--- src/rtl/lsu_pkg.sv ---
// Shared types and helpers for the load/store unit.
// Holds funct3 codes, FSM states and request legality checks.
package lsu_pkg;

  localparam logic [2:0] F3_B  = 3'b000;
  localparam logic [2:0] F3_H  = 3'b001;
  localparam logic [2:0] F3_W  = 3'b010;
  localparam logic [2:0] F3_BU = 3'b100;
  localparam logic [2:0] F3_HU = 3'b101;

  typedef enum logic [2:0] {
    IDLE,
    LD,
    ST_RD,
    ST_WR,
    RESP
  } lsu_state_t;

  function automatic logic is_misaligned(
    input logic [2:0] funct3,
    input logic [1:0] addr
  );
    logic mis;
    mis = 1'b0;
    case (funct3)
      F3_H, F3_HU: mis = addr[0];
      F3_W:        mis = |addr;
      default:     mis = 1'b0;
    endcase
    return mis;
  endfunction

  // Unsigned sizes exist only for loads.
  function automatic logic is_illegal(
    input logic [2:0] funct3,
    input logic       we
  );
    logic ill;
    ill = 1'b1;
    case (funct3)
      F3_B, F3_H, F3_W: ill = 1'b0;
      F3_BU, F3_HU:     ill = we;
      default:          ill = 1'b1;
    endcase
    return ill;
  endfunction

endpackage

--- src/rtl/lsu_align.sv ---
// Lane extraction/extension for loads and lane merge for
// read-modify-write stores on a word-only memory.
module lsu_align
  import lsu_pkg::*;
#(
  parameter int DATA_W = 32
) (
  input  logic [DATA_W-1:0] word,
  input  logic [DATA_W-1:0] old,
  input  logic [DATA_W-1:0] wdata,
  input  logic [1:0]        addr,
  input  logic [2:0]        funct3,
  output logic [DATA_W-1:0] ldata,
  output logic [DATA_W-1:0] sword
);

  logic [7:0]  lane_b;
  logic [15:0] lane_h;

  always_comb begin
    lane_b = word[{addr, 3'b000} +: 8];
    lane_h = addr[1] ? word[31:16] : word[15:0];
    ldata  = '0;
    case (funct3)
      F3_B:    ldata = {{24{lane_b[7]}}, lane_b};
      F3_H:    ldata = {{16{lane_h[15]}}, lane_h};
      F3_W:    ldata = word;
      F3_BU:   ldata = {24'b0, lane_b};
      F3_HU:   ldata = {16'b0, lane_h};
      default: ldata = '0;
    endcase
  end

  always_comb begin
    sword = old;
    case (funct3)
      F3_B:    sword[{addr, 3'b000} +: 8] = wdata[7:0];
      F3_H:    sword[{addr[1], 4'b0000} +: 16] = wdata[15:0];
      default: sword = wdata;
    endcase
  end

endmodule

--- src/rtl/load_store_unit.sv ---
// Byte-addressed load/store master for a word-organised data memory.
// Sub-word stores are done as read-modify-write.
module load_store_unit
  import lsu_pkg::*;
#(
  parameter int DM_ADDRESS = 9,
  parameter int DATA_W     = 32
) (
  input  logic                  clk,
  input  logic                  reset,
  input  logic                  req_valid,
  output logic                  req_ready,
  input  logic                  req_we,
  input  logic [2:0]            req_funct3,
  input  logic [31:0]           req_addr,
  input  logic [DATA_W-1:0]     req_wdata,
  output logic                  resp_valid,
  input  logic                  resp_ready,
  output logic [DATA_W-1:0]     resp_rdata,
  output logic                  resp_err,
  output logic                  mem_read,
  output logic                  mem_write,
  output logic [DM_ADDRESS-1:0] mem_a,
  output logic [DATA_W-1:0]     mem_wd,
  input  logic [DATA_W-1:0]     mem_rd
);

  localparam int AW = DM_ADDRESS + 2;

  lsu_state_t        state_q;
  lsu_state_t        state_d;
  logic [AW-1:0]     addr_q;
  logic [2:0]        f3_q;
  logic              we_q;
  logic [DATA_W-1:0] wd_q;
  logic [DATA_W-1:0] old_q;
  logic [DATA_W-1:0] rdata_q;
  logic              err_q;
  logic [DATA_W-1:0] ldata;
  logic [DATA_W-1:0] sword;
  logic              accept;
  logic              bad;
  logic              unused_addr;

  // High address bits alias onto the memory.
  assign unused_addr = ^req_addr[31:AW];

  assign accept = req_valid && (state_q == IDLE);
  assign bad    = is_illegal(req_funct3, req_we)
               || is_misaligned(req_funct3, req_addr[1:0]);

  lsu_align #(.DATA_W(DATA_W)) u_align (
    .word   (mem_rd),
    .old    (old_q),
    .wdata  (wd_q),
    .addr   (addr_q[1:0]),
    .funct3 (f3_q),
    .ldata  (ldata),
    .sword  (sword)
  );

  always_ff @(posedge clk) begin
    if (reset) state_q <= IDLE;
    else       state_q <= state_d;
  end

  always_comb begin
    state_d = state_q;
    unique case (state_q)
      IDLE: begin
        if (accept) begin
          if (bad)                     state_d = RESP;
          else if (!req_we)            state_d = LD;
          else if (req_funct3 == F3_W) state_d = ST_WR;
          else                         state_d = ST_RD;
        end
      end
      LD:      state_d = RESP;
      ST_RD:   state_d = ST_WR;
      ST_WR:   state_d = RESP;
      RESP:    if (resp_ready) state_d = IDLE;
      default: state_d = IDLE;
    endcase
  end

  always_comb begin
    req_ready  = 1'b0;
    mem_read   = 1'b0;
    mem_write  = 1'b0;
    mem_wd     = '0;
    resp_valid = 1'b0;
    unique case (state_q)
      IDLE:    req_ready = 1'b1;
      LD:      mem_read = 1'b1;
      ST_RD:   mem_read = 1'b1;
      ST_WR: begin
        mem_write = 1'b1;
        mem_wd    = sword;
      end
      RESP:    resp_valid = 1'b1;
      default: ;
    endcase
  end

  always_ff @(posedge clk) begin
    if (reset) begin
      addr_q  <= '0;
      f3_q    <= '0;
      we_q    <= 1'b0;
      wd_q    <= '0;
      old_q   <= '0;
      rdata_q <= '0;
      err_q   <= 1'b0;
    end else begin
      unique case (state_q)
        IDLE: begin
          if (accept) begin
            addr_q  <= req_addr[AW-1:0];
            f3_q    <= req_funct3;
            we_q    <= req_we;
            wd_q    <= req_wdata;
            err_q   <= bad;
            rdata_q <= '0;
          end
        end
        LD:    rdata_q <= ldata;
        ST_RD: old_q <= mem_rd;
        RESP: begin
          if (resp_ready) begin
            err_q   <= 1'b0;
            rdata_q <= '0;
          end
        end
        default: ;
      endcase
    end
  end

  assign resp_rdata = rdata_q;
  assign resp_err   = err_q;
  assign mem_a      = addr_q[AW-1:2];

endmodule

--- config.mk ---
export PLATFORM = asap7
export DESIGN_NAME = load_store_unit
export DESIGN_NICKNAME = d
export VERILOG_FILES = /design/src/rtl/lsu_pkg.sv /design/src/rtl/lsu_align.sv /design/src/rtl/load_store_unit.sv
export SDC_FILE = /design/constraint.sdc
export NUM_CORES = 1
export LEC_CHECK = 0
export BUFFER_PORTS_ARGS = -buffer_cell BUFx2_ASAP7_75t_R
export CORE_MARGIN = 1
export CORE_UTILIZATION = 55
export CORNER = BC
export CTS_CLUSTER_DIAMETER = 10
export DETAILED_ROUTE_END_ITERATION = 8
export PLACE_DENSITY_LB_ADDON = 0.25
export SYNTH_ARGS = -nofsm -noshare
export SYNTH_HDL_FRONTEND = slang
export SYNTH_HIERARCHICAL = 1
export SYNTH_MINIMUM_KEEP_SIZE = 0
export SYNTH_SLANG_ARGS = --single-unit
--- constraint.sdc ---
# times in ps, capacitances in fF
create_clock -name clk -period 340 [get_ports clk]
set_clock_uncertainty 10 [all_clocks]
set_input_delay 17 -clock clk [delete_from_list [all_inputs] [get_ports clk]]
set_output_delay 17 -clock clk [all_outputs]
set_load 1 [all_outputs]
Word-level counts from Yosys, hierarchy flattened
Cells that the tools add are included.
{"block": "word_totals", "ff_bits": 114, "latchBits": 0, "ram_bits": 0, "rom_bits": 0, "inputBits": 104, "output_inout_bits": 78, "elab_cells": 69, "n_memories": 0}
{"block": "classes", "add_sub_neg": 2, "mul": 0, "div_mod_pow": 0, "n_lt_le_gt_ge": 0, "eq_ne": 14, "shifts": 5, "mux": 24, "bitwise_logic": 0, "n_reduce_logical": 17}
{"op": "$pmux 32 s5", "n": 1}
{"op": "$mux 32", "n": 3}
{"op": "$pmux 32 s3", "n": 1}
{"op": "$bwmux 32", "n": 2}
{"op": "$pmux 32 s2", "n": 1}
{"op": "$shift 16x7->32 const A", "n": 1}
{"op": "$shift 8x7->32 const A", "n": 1}
{"op": "$shiftx 16x7->32", "n": 1}
{"op": "$shiftx 32x6->8", "n": 1}
{"op": "$shiftx 8x7->32", "n": 1}
{"op": "$mux 16", "n": 1}
{"op": "$eq 3x3->1 const B", "n": 5}
{"op": "$neg 5->7", "n": 2}
{"op": "$eq 3x2->1 const B", "n": 4}
{"op": "$pmux 3 s4", "n": 1}
{"op": "$reduce_or 2->1", "n": 5}
{"op": "$eq 3x1->1 const B", "n": 3}
{"op": "$logic_not 3->1", "n": 3}
{"op": "$mux 3", "n": 3}
{"op": "$mux 1", "n": 7}
{"op": "$pmux 1 s2", "n": 3}
{"op": "$reduce_and 3->1", "n": 2}
{"op": "$ne 2x2->1 const B", "n": 2}
{"op": "$reduce_and 2->1", "n": 2}
{"op": "6 further kinds", "n": 6}

Longest topological paths before layout
Gate-level depths: netlist of the first run.
{"block": "logic_depth", "word_depth": 7, "mapped_depth": 9, "depth_no_buf": 6}

Hierarchy
Netlist of the first run, hierarchy kept.
{"module": "load_store_unit", "n_inst": 1, "cells_each": 538, "area_per_inst_um2": 68.730, "seq_area_each_um2": 33.242}
{"module": "lsu_align", "n_inst": 1, "cells_each": 236, "area_per_inst_um2": 24.465, "seq_area_each_um2": 0.000}

Worst setup path after synthesis of the first run
OpenSTA, ideal clock, no wires.
{"block": "synth_path", "kind": "flip-flop to flip-flop", "startpoint": "reg f3_q[1]", "endpoint": "reg rdata_q[26] (netlist: resp_rdata[26])", "setup_ps": 15.3, "t_arrival_ps": 183.8, "t_required_ps": 314.7, "path_slack_ps": 130.9, "stages_incl_launch_ff": 9, "path_buffers": 2, "synth_period_minus_slack_ps": 209.1, "cell_sequence": "DFFHQNx1 -> INVx1 -> INVx1 -> AND3x1 -> AO32x1 -> BUFx6f -> BUFx12f -> AO21x2 -> AO32x2"}
{"block": "synth_via", "elab_chain_cells": 3, "word_cells_on_any_way": 7, "cone_classes": "4 x eq/ne; 2 x mux; 1 x reduce/logical"}
{"item": "start: declaration", "line": "load_store_unit.sv:33", "text": "logic [2:0] f3_q;"}
{"item": "start signal: assignment", "line": "load_store_unit.sv:119", "text": "f3_q <= req_funct3;"}
{"item": "$eq 3x3->1, or another cell as far along", "line": "lsu_align.sv:24", "text": "case (funct3)"}
{"item": "$pmux 32 s5 (*)", "line": "lsu_align.sv:24"}
{"item": "named net ldata[26]", "line": "load_store_unit.sv:39", "text": "logic [DATA_W-1:0] ldata;"}
{"item": "$pmux 32 s3 (*)", "line": "load_store_unit.sv:115", "text": "unique case (state_q)"}
{"item": "end signal: assignment", "line": "load_store_unit.sv:126", "text": "LD: rdata_q <= ldata;"}
{"item": "end: declaration", "line": "load_store_unit.sv:37", "text": "logic [DATA_W-1:0] rdata_q;"}
The timed path passes the listed nets; every way through them passes the cells marked *.
A chain may end at the register's enable or synchronous reset.

Worst setup path after layout of the first run
{"block": "layout_path", "startpoint": "reg f3_q[0]", "endpoint": "out mem_wd[15]"}
{"block": "layout_via", "elab_chain_cells": 3, "word_cells_on_any_way": 4, "cone_classes": "1 x eq/ne; 2 x mux; 1 x reduce/logical"}
{"item": "$eq 3x1->1 / $logic_not 3->1 (equally long branches)", "line": "lsu_align.sv:36", "text": "case (funct3)"}
{"item": "$pmux 32 s2 (*)", "line": "lsu_align.sv:36"}
{"item": "named net sword[15]", "line": "load_store_unit.sv:40", "text": "logic [DATA_W-1:0] sword;"}
{"item": "$mux 32 (*)", "line": "load_store_unit.sv:92", "text": "unique case (state_q)"}
{"item": "end: declaration", "line": "load_store_unit.sv:24", "text": "output logic [DATA_W-1:0] mem_wd,"}
Marks and branches as above.

==> impl_metrics.env, run 1 <==
export IMPL_worstSetupEndpointType="primary output"
export IMPL_wl_m3_um=1310
export IMPL_path_max_fanout=24
export IMPL_ios=182
export IMPL_synth_comb_area_leader="compound AO/OA/AOI/OAI gates"
export IMPL_cts_buffers=17
export IMPL_worstMarginPinSlew_ps=168
export IMPL_synth_area_per_cell_um2=0.120
export IMPL_syn_inst=774
export IMPL_maxSlewViolCount=0
export IMPL_rsz0062_at_grt="false"
export IMPL_num_vias=9104
export IMPL_port_buffers=160
export IMPL_hold_viol=0
export IMPL_crit_path_start_kind="register"
export IMPL_cp_arrival_ps=286
export IMPL_required_ps=313
export IMPL_clock_latency_ps=61
export IMPL_ys_seq_elements=114
export IMPL_drt_m2_wl_um=853
export IMPL_row_count=47
export IMPL_min_period_ps=313
export IMPL_ys_warnings_count=33
export IMPL_first_iter_violations=399
export IMPL_postCtsSetupBuffers=0
export IMPL_setup_tns_ps=0
export IMPL_synthTopCellsByCount="INVx1, DFFHQNx1, AO21x1"
export IMPL_synth_xor_xnor_area_share_pct=0
export IMPL_htreeDepth=4
export IMPL_power_density_nw_per_um2=14300
export IMPL_ys_types=29
export IMPL_cts_tree="built"
export IMPL_die_width_um=15.0
export IMPL_dp_slack_ps=79.6
export IMPL_grt_max_degree=68
export IMPL_wl_m4_um=406
export IMPL_synth_compound_area_share_pct=37.6
export IMPL_gr_total_overflow=0
export IMPL_dp_hpwl_um=1710
export IMPL_netlist_top_cells_area="DFFHQNx1, OA211x2, AO21x1"
export IMPL_fin_crit_sh_pct=92.0
export IMPL_grt_pass1_vias=8045
export IMPL_syn_to_final_growth_pct=33.8
export IMPL_clock_root_buffer="BUFx4"
export IMPL_die_area_um2=226
export IMPL_ant_nets=0
export IMPL_yosysSeqAreaShare_pct=35.7
export IMPL_hold_class="in2reg"
export IMPL_async_flop_share_pct=0
export IMPL_path_class="reg2out"
export IMPL_cts_buffer_depth=2
export IMPL_coreArea_um2=164
export IMPL_clkTransAtPathRegs_ps=11
export IMPL_yosys_area_share_simple_pct=13.9
export IMPL_ys_flop_type="DFFHQNx1"
export IMPL_diodes=0
export IMPL_synth_top_cell_area_share_pct=35.7
export IMPL_initial_core_util_pct=56.7
export IMPL_viasPerCell=7.51
export IMPL_drive_above_1_share_pct=57.1
export IMPL_first_pass_iters=4
export IMPL_relSlewSlack_pct=47.4
export IMPL_drv_cap=0
export IMPL_clock_fmax_mhz=3200
export IMPL_wire_per_inst_um=2.20
export IMPL_power_leakage_nw=81.6
export IMPL_grt_pass1_wl_um=4030
export IMPL_die_h_um=15.0
export IMPL_outcome="complete, no violations"
export IMPL_clock_sinks=114
export IMPL_ir_drop_mv=4.69
export IMPL_setup_slack_ps=27.1
export IMPL_yosys_area_top_type="DFFHQNx1"
export IMPL_finalPower_mw=1.79
export IMPL_drt_total_wl_um=2670
export IMPL_grt_usage_pct=13.8
export IMPL_mappedNetlistNets=878
export IMPL_netlist_area_um2=93.2
export IMPL_finalWeightedCongestion=0.614
export IMPL_setup_viol=0
export IMPL_nets=1210
export IMPL_synth_fa_ha_area_share_pct=0
export IMPL_drcViolationCount=0
export IMPL_yosysMostFrequentCell="INVx1"
worst max-delay path: stages (launching register included):
cell      delay, ps
DFFHQNx1         35
INVx1            30
INVx1            35
AND3x1           30
BUFx3            30
AO221x1          31
AND2x2           15
BUFx2            14
path summary, 6_finish.rpt:
check	startpoint	to	slack [ps]	depth (start not counted)
setup / recovery	f3_q[0]$_SDFFE_PP0P_	mem_wd[15]	27	7
hold / removal	req_addr[4]	addr_q[4]$_SDFFE_PP0P_	2	5
setup reg to reg	state_q[1]$_SDFFE_PP0P_	state_q[2]$_SDFFE_PP0P_	56	7
hold reg to reg	resp_rdata[9]$_SDFFE_PP0P_	resp_rdata[9]$_SDFFE_PP0P_	34	2
layout make-up:
cell class / count / area, um2
inverter: 120 / 5.26
clock inverter: 2 / 0.146
fill: 753 / 39.8
clock buffer: 29 / 6.39
timing repair buffer: 393 / 28.9
sequential: 114 / 33.2
multi-input combinational: 460 / 48.0
tap: 94 / 2.74
sequential cells by signal (all words and copies together) (netlist names):
name / count
resp_err: 1
wd_q: 32
old_q: 32
resp_rdata: 32
f3_q: 3
addr_q: 11
state_q: 3
per-layer routing:
metal,vias up,global-route usage (%),part of all wire [%]
M1,3430,-,-
M2,4654,31.5,32
M3,899,28.1,49
M4,121,4.11,15
M5,0,3.62,3.6
M6,0,0,0
M7,-,0,0
stage by stage:
step                      instances  util, %  hold WS [ps]  instance area, um2
after floorplan                 774        -          18.1                93.2
after global placement          959     62.0          23.7                 102
after detailed placement        959     62.0          23.9                 102
after CTS                      1189     74.8         -17.7                 123
after global routing           1212     75.8        0.0329                 125
final                          1212     75.8          1.75                 125
power by group:
group	switching [mW]	internal, mW	total [mW]	leakage (nW)
combinational	0.225	0.239	0.464	56.8
sequential	0.0115	0.557	0.569	18.6
clock	0.220	0.533	0.753	6.26
total	0.456	1.33	1.79	81.6
kinds of logic after synthesis:
kind of cell | count (synthesis)
AO/OA/AOI/OAI | 317
buffers and inverters | 200
flip-flops | 114
AND/OR/NAND/NOR | 143
repair_timing:
action / in CTS / in global routing
hold buffers: 199 / 23
resized for setup: 0 / 0
endpoints found under the setup margin: 0 / 0
endpoints found under the hold margin: 114 / 18
layout by cell type, fill, tap and decap left out:
cell | Yosys | layout
AND3x1 | 26 | 26
AO32x1 | 29 | 29
OR2x2 | 11 | 11
AO21x1 | 105 | 105
INVx2 | 0 | 1
OA211x2 | 96 | 96
AOI21x1 | 3 | 3
OR3x1 | 33 | 33
AO222x2 | 7 | 7
AO32x2 | 4 | 4
BUFx2 | 66 | 383
NOR2x1 | 7 | 7
AND4x1 | 1 | 1
NAND2x1 | 7 | 7
AND2x4 | 3 | 3
INVx3 | 0 | 2
INVx1 | 120 | 119
BUFx10 | 0 | 16
BUFx4 | 0 | 1
BUFx24 | 0 | 3
OAI21x1 | 1 | 1
AO21x2 | 10 | 10
NAND2x2 | 1 | 1
OR4x1 | 1 | 1
DFFHQNx1 | 114 | 114
BUFx6f | 8 | 1
NOR2x2 | 1 | 1
BUFx4f | 0 | 2
OA21x2 | 26 | 26
AO221x1 | 34 | 34
AND2x2 | 51 | 51
BUFx12 | 0 | 6
AO211x2 | 2 | 2
AND3x4 | 1 | 1
BUFx3 | 5 | 10
Note: power is estimated with default switching activity, not from simulation.
==> run 2, diff against run 1 <==
==> constraint.sdc (replaced) <==
# times in ps, capacitances in fF
create_clock -name clk -period 340 [get_ports clk]
set_clock_uncertainty 10 [all_clocks]
set_input_delay 0 -clock clk [delete_from_list [all_inputs] [get_ports clk]]
set_output_delay 0 -clock clk [all_outputs]
set_load 1 [all_outputs]
==> impl_metrics.env, run 2 (same netlist as run 1, synthesis figures left out) <==
export IMPL_r2r_cells=5
export IMPL_required_ps=330
export IMPL_maxSlewViolCount=0
export IMPL_coreArea_um2=164
export IMPL_grt_pass1_vias=8201
export IMPL_cp_arrival_ps=311
export IMPL_gr_total_overflow=0
export IMPL_drv_cap=0
export IMPL_path_class="reg2out"
export IMPL_ant_nets=0
export IMPL_crit_end="mem_wd[15]"
export IMPL_viasPerCell=7.54
export IMPL_ir_drop_mv=4.77
export IMPL_clock_latency_ps=61
export IMPL_nets=1378
export IMPL_htreeDepth=4
export IMPL_setup_viol=0
export IMPL_die_area_um2=226
export IMPL_drt_total_wl_um=3200
export IMPL_clkTransAtPathRegs_ps=10
export IMPL_critPathLaunch="addr_q[1]$_SDFFE_PP0P_"
export IMPL_wire_per_inst_um=2.32
export IMPL_outcome="complete, no violations"
export IMPL_grt_pass1_wl_um=4070
export IMPL_first_iter_violations=361
export IMPL_worstSetupEndpointType="primary output"
export IMPL_grt_usage_pct=13.9
export IMPL_num_vias=10411
export IMPL_crit_path_start_kind="register"
export IMPL_fin_crit_sh_pct=94.5
export IMPL_finalWeightedCongestion=0.612
export IMPL_power_density_nw_per_um2=14000
export IMPL_port_buffers=160
export IMPL_postCtsSetupBuffers=0
export IMPL_cts_tree="built"
export IMPL_syn_to_final_growth_pct=47.4
export IMPL_nFillCells=593
export IMPL_power_leakage_nw=89.8
export IMPL_setup_tns_ps=0
export IMPL_finalInstanceArea_um2=137
export IMPL_initial_core_util_pct=56.7
export IMPL_diodes=0
export IMPL_cts_buffers=17
export IMPL_timing_rr_start="state_q[2]$_SDFFE_PP0P_"
export IMPL_r2r_end="wd_q[29]$_SDFFE_PP0P_"
export IMPL_worstMarginPinSlew_ps=240
export IMPL_cts_buffer_depth=2
export IMPL_setup_slack_ps=18.7
export IMPL_layout_common_cells="BUFx2, INVx1, DFFHQNx1"
export IMPL_clock_fmax_mhz=3110
export IMPL_grt_max_degree=111
export IMPL_row_count=47
export IMPL_rsz0062_at_grt="false"
export IMPL_min_period_ps=321
export IMPL_path_max_fanout=19
export IMPL_placed_area_um2=102
export IMPL_die_width_um=15.0
export IMPL_die_h_um=15.0
export IMPL_ios=182
export IMPL_layout_commonest_cell="BUFx2"
export IMPL_hold_class="in2reg"
export IMPL_clock_root_buffer="BUFx4"
export IMPL_hold_viol=0
export IMPL_drive_above_1_share_pct=62.8
export IMPL_dp_hpwl_um=1700
export IMPL_drcViolationCount=0
export IMPL_setup_reg_to_reg_worst_slack_ps=48
export IMPL_clock_sinks=114
export IMPL_relSlewSlack_pct=25.0
export IMPL_dp_slack_ps=69.1
export IMPL_first_pass_iters=5
[run 2: cell types whose count changed in the layout (fill, tap and decap cells not counted)]
cell    previous run  this run
BUFx2            383       554
BUFx3             10         9
BUFx4f             2         3
BUFx6f             1         0
INVx2              1         2
BUFx24             3         4
INVx1            119       118
INVx3              2         0
[run 2: worst min-delay path by stage]
| stage | from | endpoint | slack (ps) | cells past startpoint |
|---|---|---|---|---|
| 3_3_place_gp | reset | resp_err$_SDFFE_PP0P_ | 6 | 2 |
| 5_1_grt | mem_rd[6] | old_q[6]$_SDFFE_PP0P_ | 0.5 | 6 |
| 6_report | mem_rd[3] | old_q[3]$_SDFFE_PP0P_ | 1 | 6 |
| 2_1_floorplan | req_addr[0] | addr_q[0]$_SDFFE_PP0P_ | 1 | 1 |
| 3_5_place_dp | reset | resp_err$_SDFFE_PP0P_ | 7 | 2 |
| 4_1_cts | mem_rd[15] | resp_rdata[15]$_SDFFE_PP0P_ | -36 | 3 |
[run 2: final cells by class]
cell class,instances,area (um2),area share [%]
clock buffers,32,7.01,5.11
well taps,94,2.74,2.00
repair buffers,561,41.0,29.9
multi-input cells,460,48.0,35.0
flip-flops and latches,114,33.2,24.2
inverters,120,5.28,3.84
[run 2: routing by layer]
metal,part of all wire [%],wire length (um),up-vias,GRT usage [%]
M1,-,-,3767,-
M2,29,942,5333,31.2
M3,50,1610,1115,27.6
M4,14,453,188,3.86
M5,5.9,189,4,5.37
M6,0,0,4,0
M7,0.094,3,-,0
[run 2: metrics by stage]
step           total power, mW  utilization (%)  hold slack [ps]  cells
4_1_cts                   1.83             75.1            -36.3   1191
6_report                  1.92             83.5             1.38   1381
3_5_place_dp             0.965             61.9             6.53    957
2_1_floorplan            0.927                -             1.08    774
5_1_grt                   1.95             83.5            0.515   1381
3_3_place_gp             0.960             61.9             6.18    957
[run 2: repair_timing]
action,CTS,global route
hold buffers,202,190
endpoints found under the setup margin,0,9
resized for setup,0,1
hold endpoints to repair,114,100
[run 2: power by group]
group	internal, mW	switching [mW]
clock	0.580	0.231
sequential	0.557	0.0124
combinational	0.291	0.253
total	1.43	0.497
[run 2: critical path: stages (launching register included)]
cell and delay, ps:
DFFHQNx1 34, INVx1 37, INVx2 33, BUFx3 33, AND2x4 28, OA21x2 21, AO221x1 25, AND2x2 17
BUFx2 15
==> run 3, diff against run 2 <==
- SYNTH_HIERARCHICAL: 1 -> default
- SYNTH_MINIMUM_KEEP_SIZE: 0 -> default
==> impl_metrics.env, run 3 <==
export IMPL_fin_hold_ws_ps=-5.97
export IMPL_coreArea_um2=162
export IMPL_ys_warnings_count=1
export IMPL_nets=1330
export IMPL_seq_area_um2=33.2
export IMPL_grt_pass1_wl_um=3690
export IMPL_netlist_area_um2=89.8
export IMPL_r2r_end="resp_rdata[12]$_SDFFE_PP0P_"
export IMPL_max_stage_delay_ps=81
export IMPL_first_pass_iters=4
export IMPL_dp_slack_ps=88.2
export IMPL_synth_top_cell_area_share_pct=37.0
export IMPL_clock_latency_ps=62
export IMPL_htreeDepth=4
export IMPL_first_iter_violations=246
export IMPL_drt_total_wl_um=2970
export IMPL_drt_m2_wl_um=851
export IMPL_hold_viol=1
export IMPL_setup_viol=0
export IMPL_wl_m4_um=375
export IMPL_clkTransAtPathRegs_ps=11
export IMPL_relSlewSlack_pct=46.1
export IMPL_path_delay_family="simple AND/OR/NAND/NOR gates"
export IMPL_yosysMostFrequentCell="DFFHQNx1"
export IMPL_port_buffers=160
export IMPL_rsz0062_at_grt="false"
export IMPL_dp_hpwl_um=1630
export IMPL_ys_types=34
export IMPL_ios=182
export IMPL_synth_area_per_cell_um2=0.128
export IMPL_cts_buffers=17
export IMPL_grt_usage_pct=13.5
export IMPL_grt_pass1_vias=7773
export IMPL_layout_common_cells="BUFx2, DFFHQNx1, OA211x2"
export IMPL_nFillCells=604
export IMPL_cts_tree="built"
export IMPL_clock_fmax_mhz=3090
export IMPL_path_buf_inv=1
export IMPL_min_period_ps=324
export IMPL_diodes=0
export IMPL_violations="hold timing"
export IMPL_ant_nets=0
export IMPL_routed_top_layer="M7"
export IMPL_power_leakage_nw=87.1
export IMPL_setup_slack_ps=15.9
export IMPL_ir_drop_mv=5.54
export IMPL_ys_seq_elements=114
export IMPL_power_density_nw_per_um2=13300
export IMPL_outcome="finished with violations"
export IMPL_async_flop_share_pct=0
export IMPL_worstSetupEndpointType="primary output"
export IMPL_yosysSeqAreaShare_pct=37.0
export IMPL_path_cells="NAND3x1, OR3x1, AND2x2, OA222x2, NOR2x1, BUFx2"
export IMPL_cts_buffer_depth=2
export IMPL_synthTopCellsByCount="DFFHQNx1, OA211x2, NAND2x1"
export IMPL_syn_inst=700
export IMPL_drv_cap=0
export IMPL_die_width_um=14.8
export IMPL_syn_to_final_growth_pct=50.5
export IMPL_die_h_um=14.8
export IMPL_layout_commonest_cell="BUFx2"
export IMPL_path_class="reg2out"
export IMPL_path_max_fanout=18
export IMPL_maxSlewViolCount=0
export IMPL_clock_sinks=114
export IMPL_multi_input_area_um2=47.0
export IMPL_cp_arrival_ps=314
export IMPL_netlist_top_cells_area="DFFHQNx1, OA211x2, NAND2x1"
export IMPL_hold_class="in2reg"
export IMPL_viasPerCell=7.14
export IMPL_grt_max_degree=86
export IMPL_worstMarginPinSlew_ps=173
export IMPL_critPathLaunch="f3_q[0]$_SDFFE_PP0P_"
export IMPL_initial_core_util_pct=55.5
export IMPL_wl_m3_um=1590
export IMPL_setup_reg_to_reg_worst_slack_ps=58
export IMPL_clock_root_buffer="BUFx4"
export IMPL_path_depth=6
export IMPL_required_ps=330
export IMPL_drive_above_1_share_pct=63.2
export IMPL_finalWeightedCongestion=0.594
export IMPL_mappedNetlistNets=804
export IMPL_r2r_cells=8
export IMPL_crit_end="mem_wd[23]"
export IMPL_yosys_area_top_type="DFFHQNx1"
export IMPL_ys_flop_type="DFFHQNx1"
export IMPL_crit_slowest_cell="DFFHQNx1"
export IMPL_crit_path_start_kind="register"
export IMPL_fin_crit_sh_pct=95.3
export IMPL_num_vias=9504
export IMPL_die_area_um2=218
export IMPL_timing_rr_start="f3_q[0]$_SDFFE_PP0P_"
export IMPL_setup_tns_ps=0
export IMPL_postCtsSetupBuffers=0
export IMPL_wire_per_inst_um=2.23
export IMPL_gr_total_overflow=0
export IMPL_row_count=47
export IMPL_drcViolationCount=0
==> run 3: cell types whose count changed after synthesis, moves of 18 or more <==
cell,before,now
AO21x1,105,58
NAND2x1,7,94
INVx1,120,67
AND3x1,26,7
AO32x1,29,7
BUFx2,66,48
AND2x2,51,7
AO221x1,34,1
==> run 3: through the flow <==
step	cell area, um2	utilization (%)	std cells	total power [mW]
2_1_floorplan	89.8	-	700	0.889
3_3_place_gp	98.7	61.0	891	0.923
3_5_place_dp	98.7	61.0	891	0.928
4_1_cts	119	73.5	1109	1.72
5_1_grt	135	83.5	1332	1.83
6_report	135	83.5	1332	1.80
==> run 3: cell families after synthesis <==
logic type	after synthesis	synth area share [%]
buffers and inverters	143	10.6
AOI/OAI and AO/OA	272	35.0
DFF	114	37.0
and+or+nand+nor	171	17.4
==> run 3: per-layer routing <==
layer,GRT usage [%],vias up
M2,27.4,4866
M4,4.60,176
M7,0,-
M6,0,2
M1,-,3537
M3,29.1,921
M5,4.50,2
==> run 3: how the worst min path moves through the flow <==
stage	start	end	slack (ps)	cells past startpoint
2_1_floorplan	resp_ready	state_q[2]$_SDFFE_PP0P_	-0.6	3
3_3_place_gp	req_addr[2]	addr_q[2]$_SDFFE_PP0P_	12	2
3_5_place_dp	req_addr[10]	addr_q[10]$_SDFFE_PP0P_	12	2
4_1_cts	mem_rd[22]	old_q[22]$_SDFFE_PP0P_	-48	2
5_1_grt	mem_rd[7]	old_q[7]$_SDFFE_PP0P_	-8	5
6_report	mem_rd[7]	old_q[7]$_SDFFE_PP0P_	-6	5
==> run 3: tightest hold or removal path: stages <==
cell and delay (ps):
BUFx2 11, BUFx2 15, BUFx2 16, OA211x2 21
BUFx2 13
==> run 3: cell type report <==
type                    count  share of cell area, %
clock buffers              29                   4.67
clock inverters             2                  0.108
repair buffers            578                   31.4
well taps                  94                   2.03
multi-input cells         443                   34.8
flip-flops and latches    114                   24.6
inverters                  72                   2.40
==> run 3: timing repair <==
item                                   in CTS  in global routing
hold buffers                              187                223
endpoints found under the hold margin     114                114
gates resized for setup                     0                  0
==> run 3: power breakdown <==
| group | leakage (nW) | internal (mW) | switching [mW] |
|---|---|---|---|
| Sequential | 18.6 | 0.558 | 0.0416 |
| Clock | 6.16 | 0.524 | 0.230 |
| Combinational | 62.3 | 0.238 | 0.209 |
| Total | 87.1 | 1.32 | 0.481 |
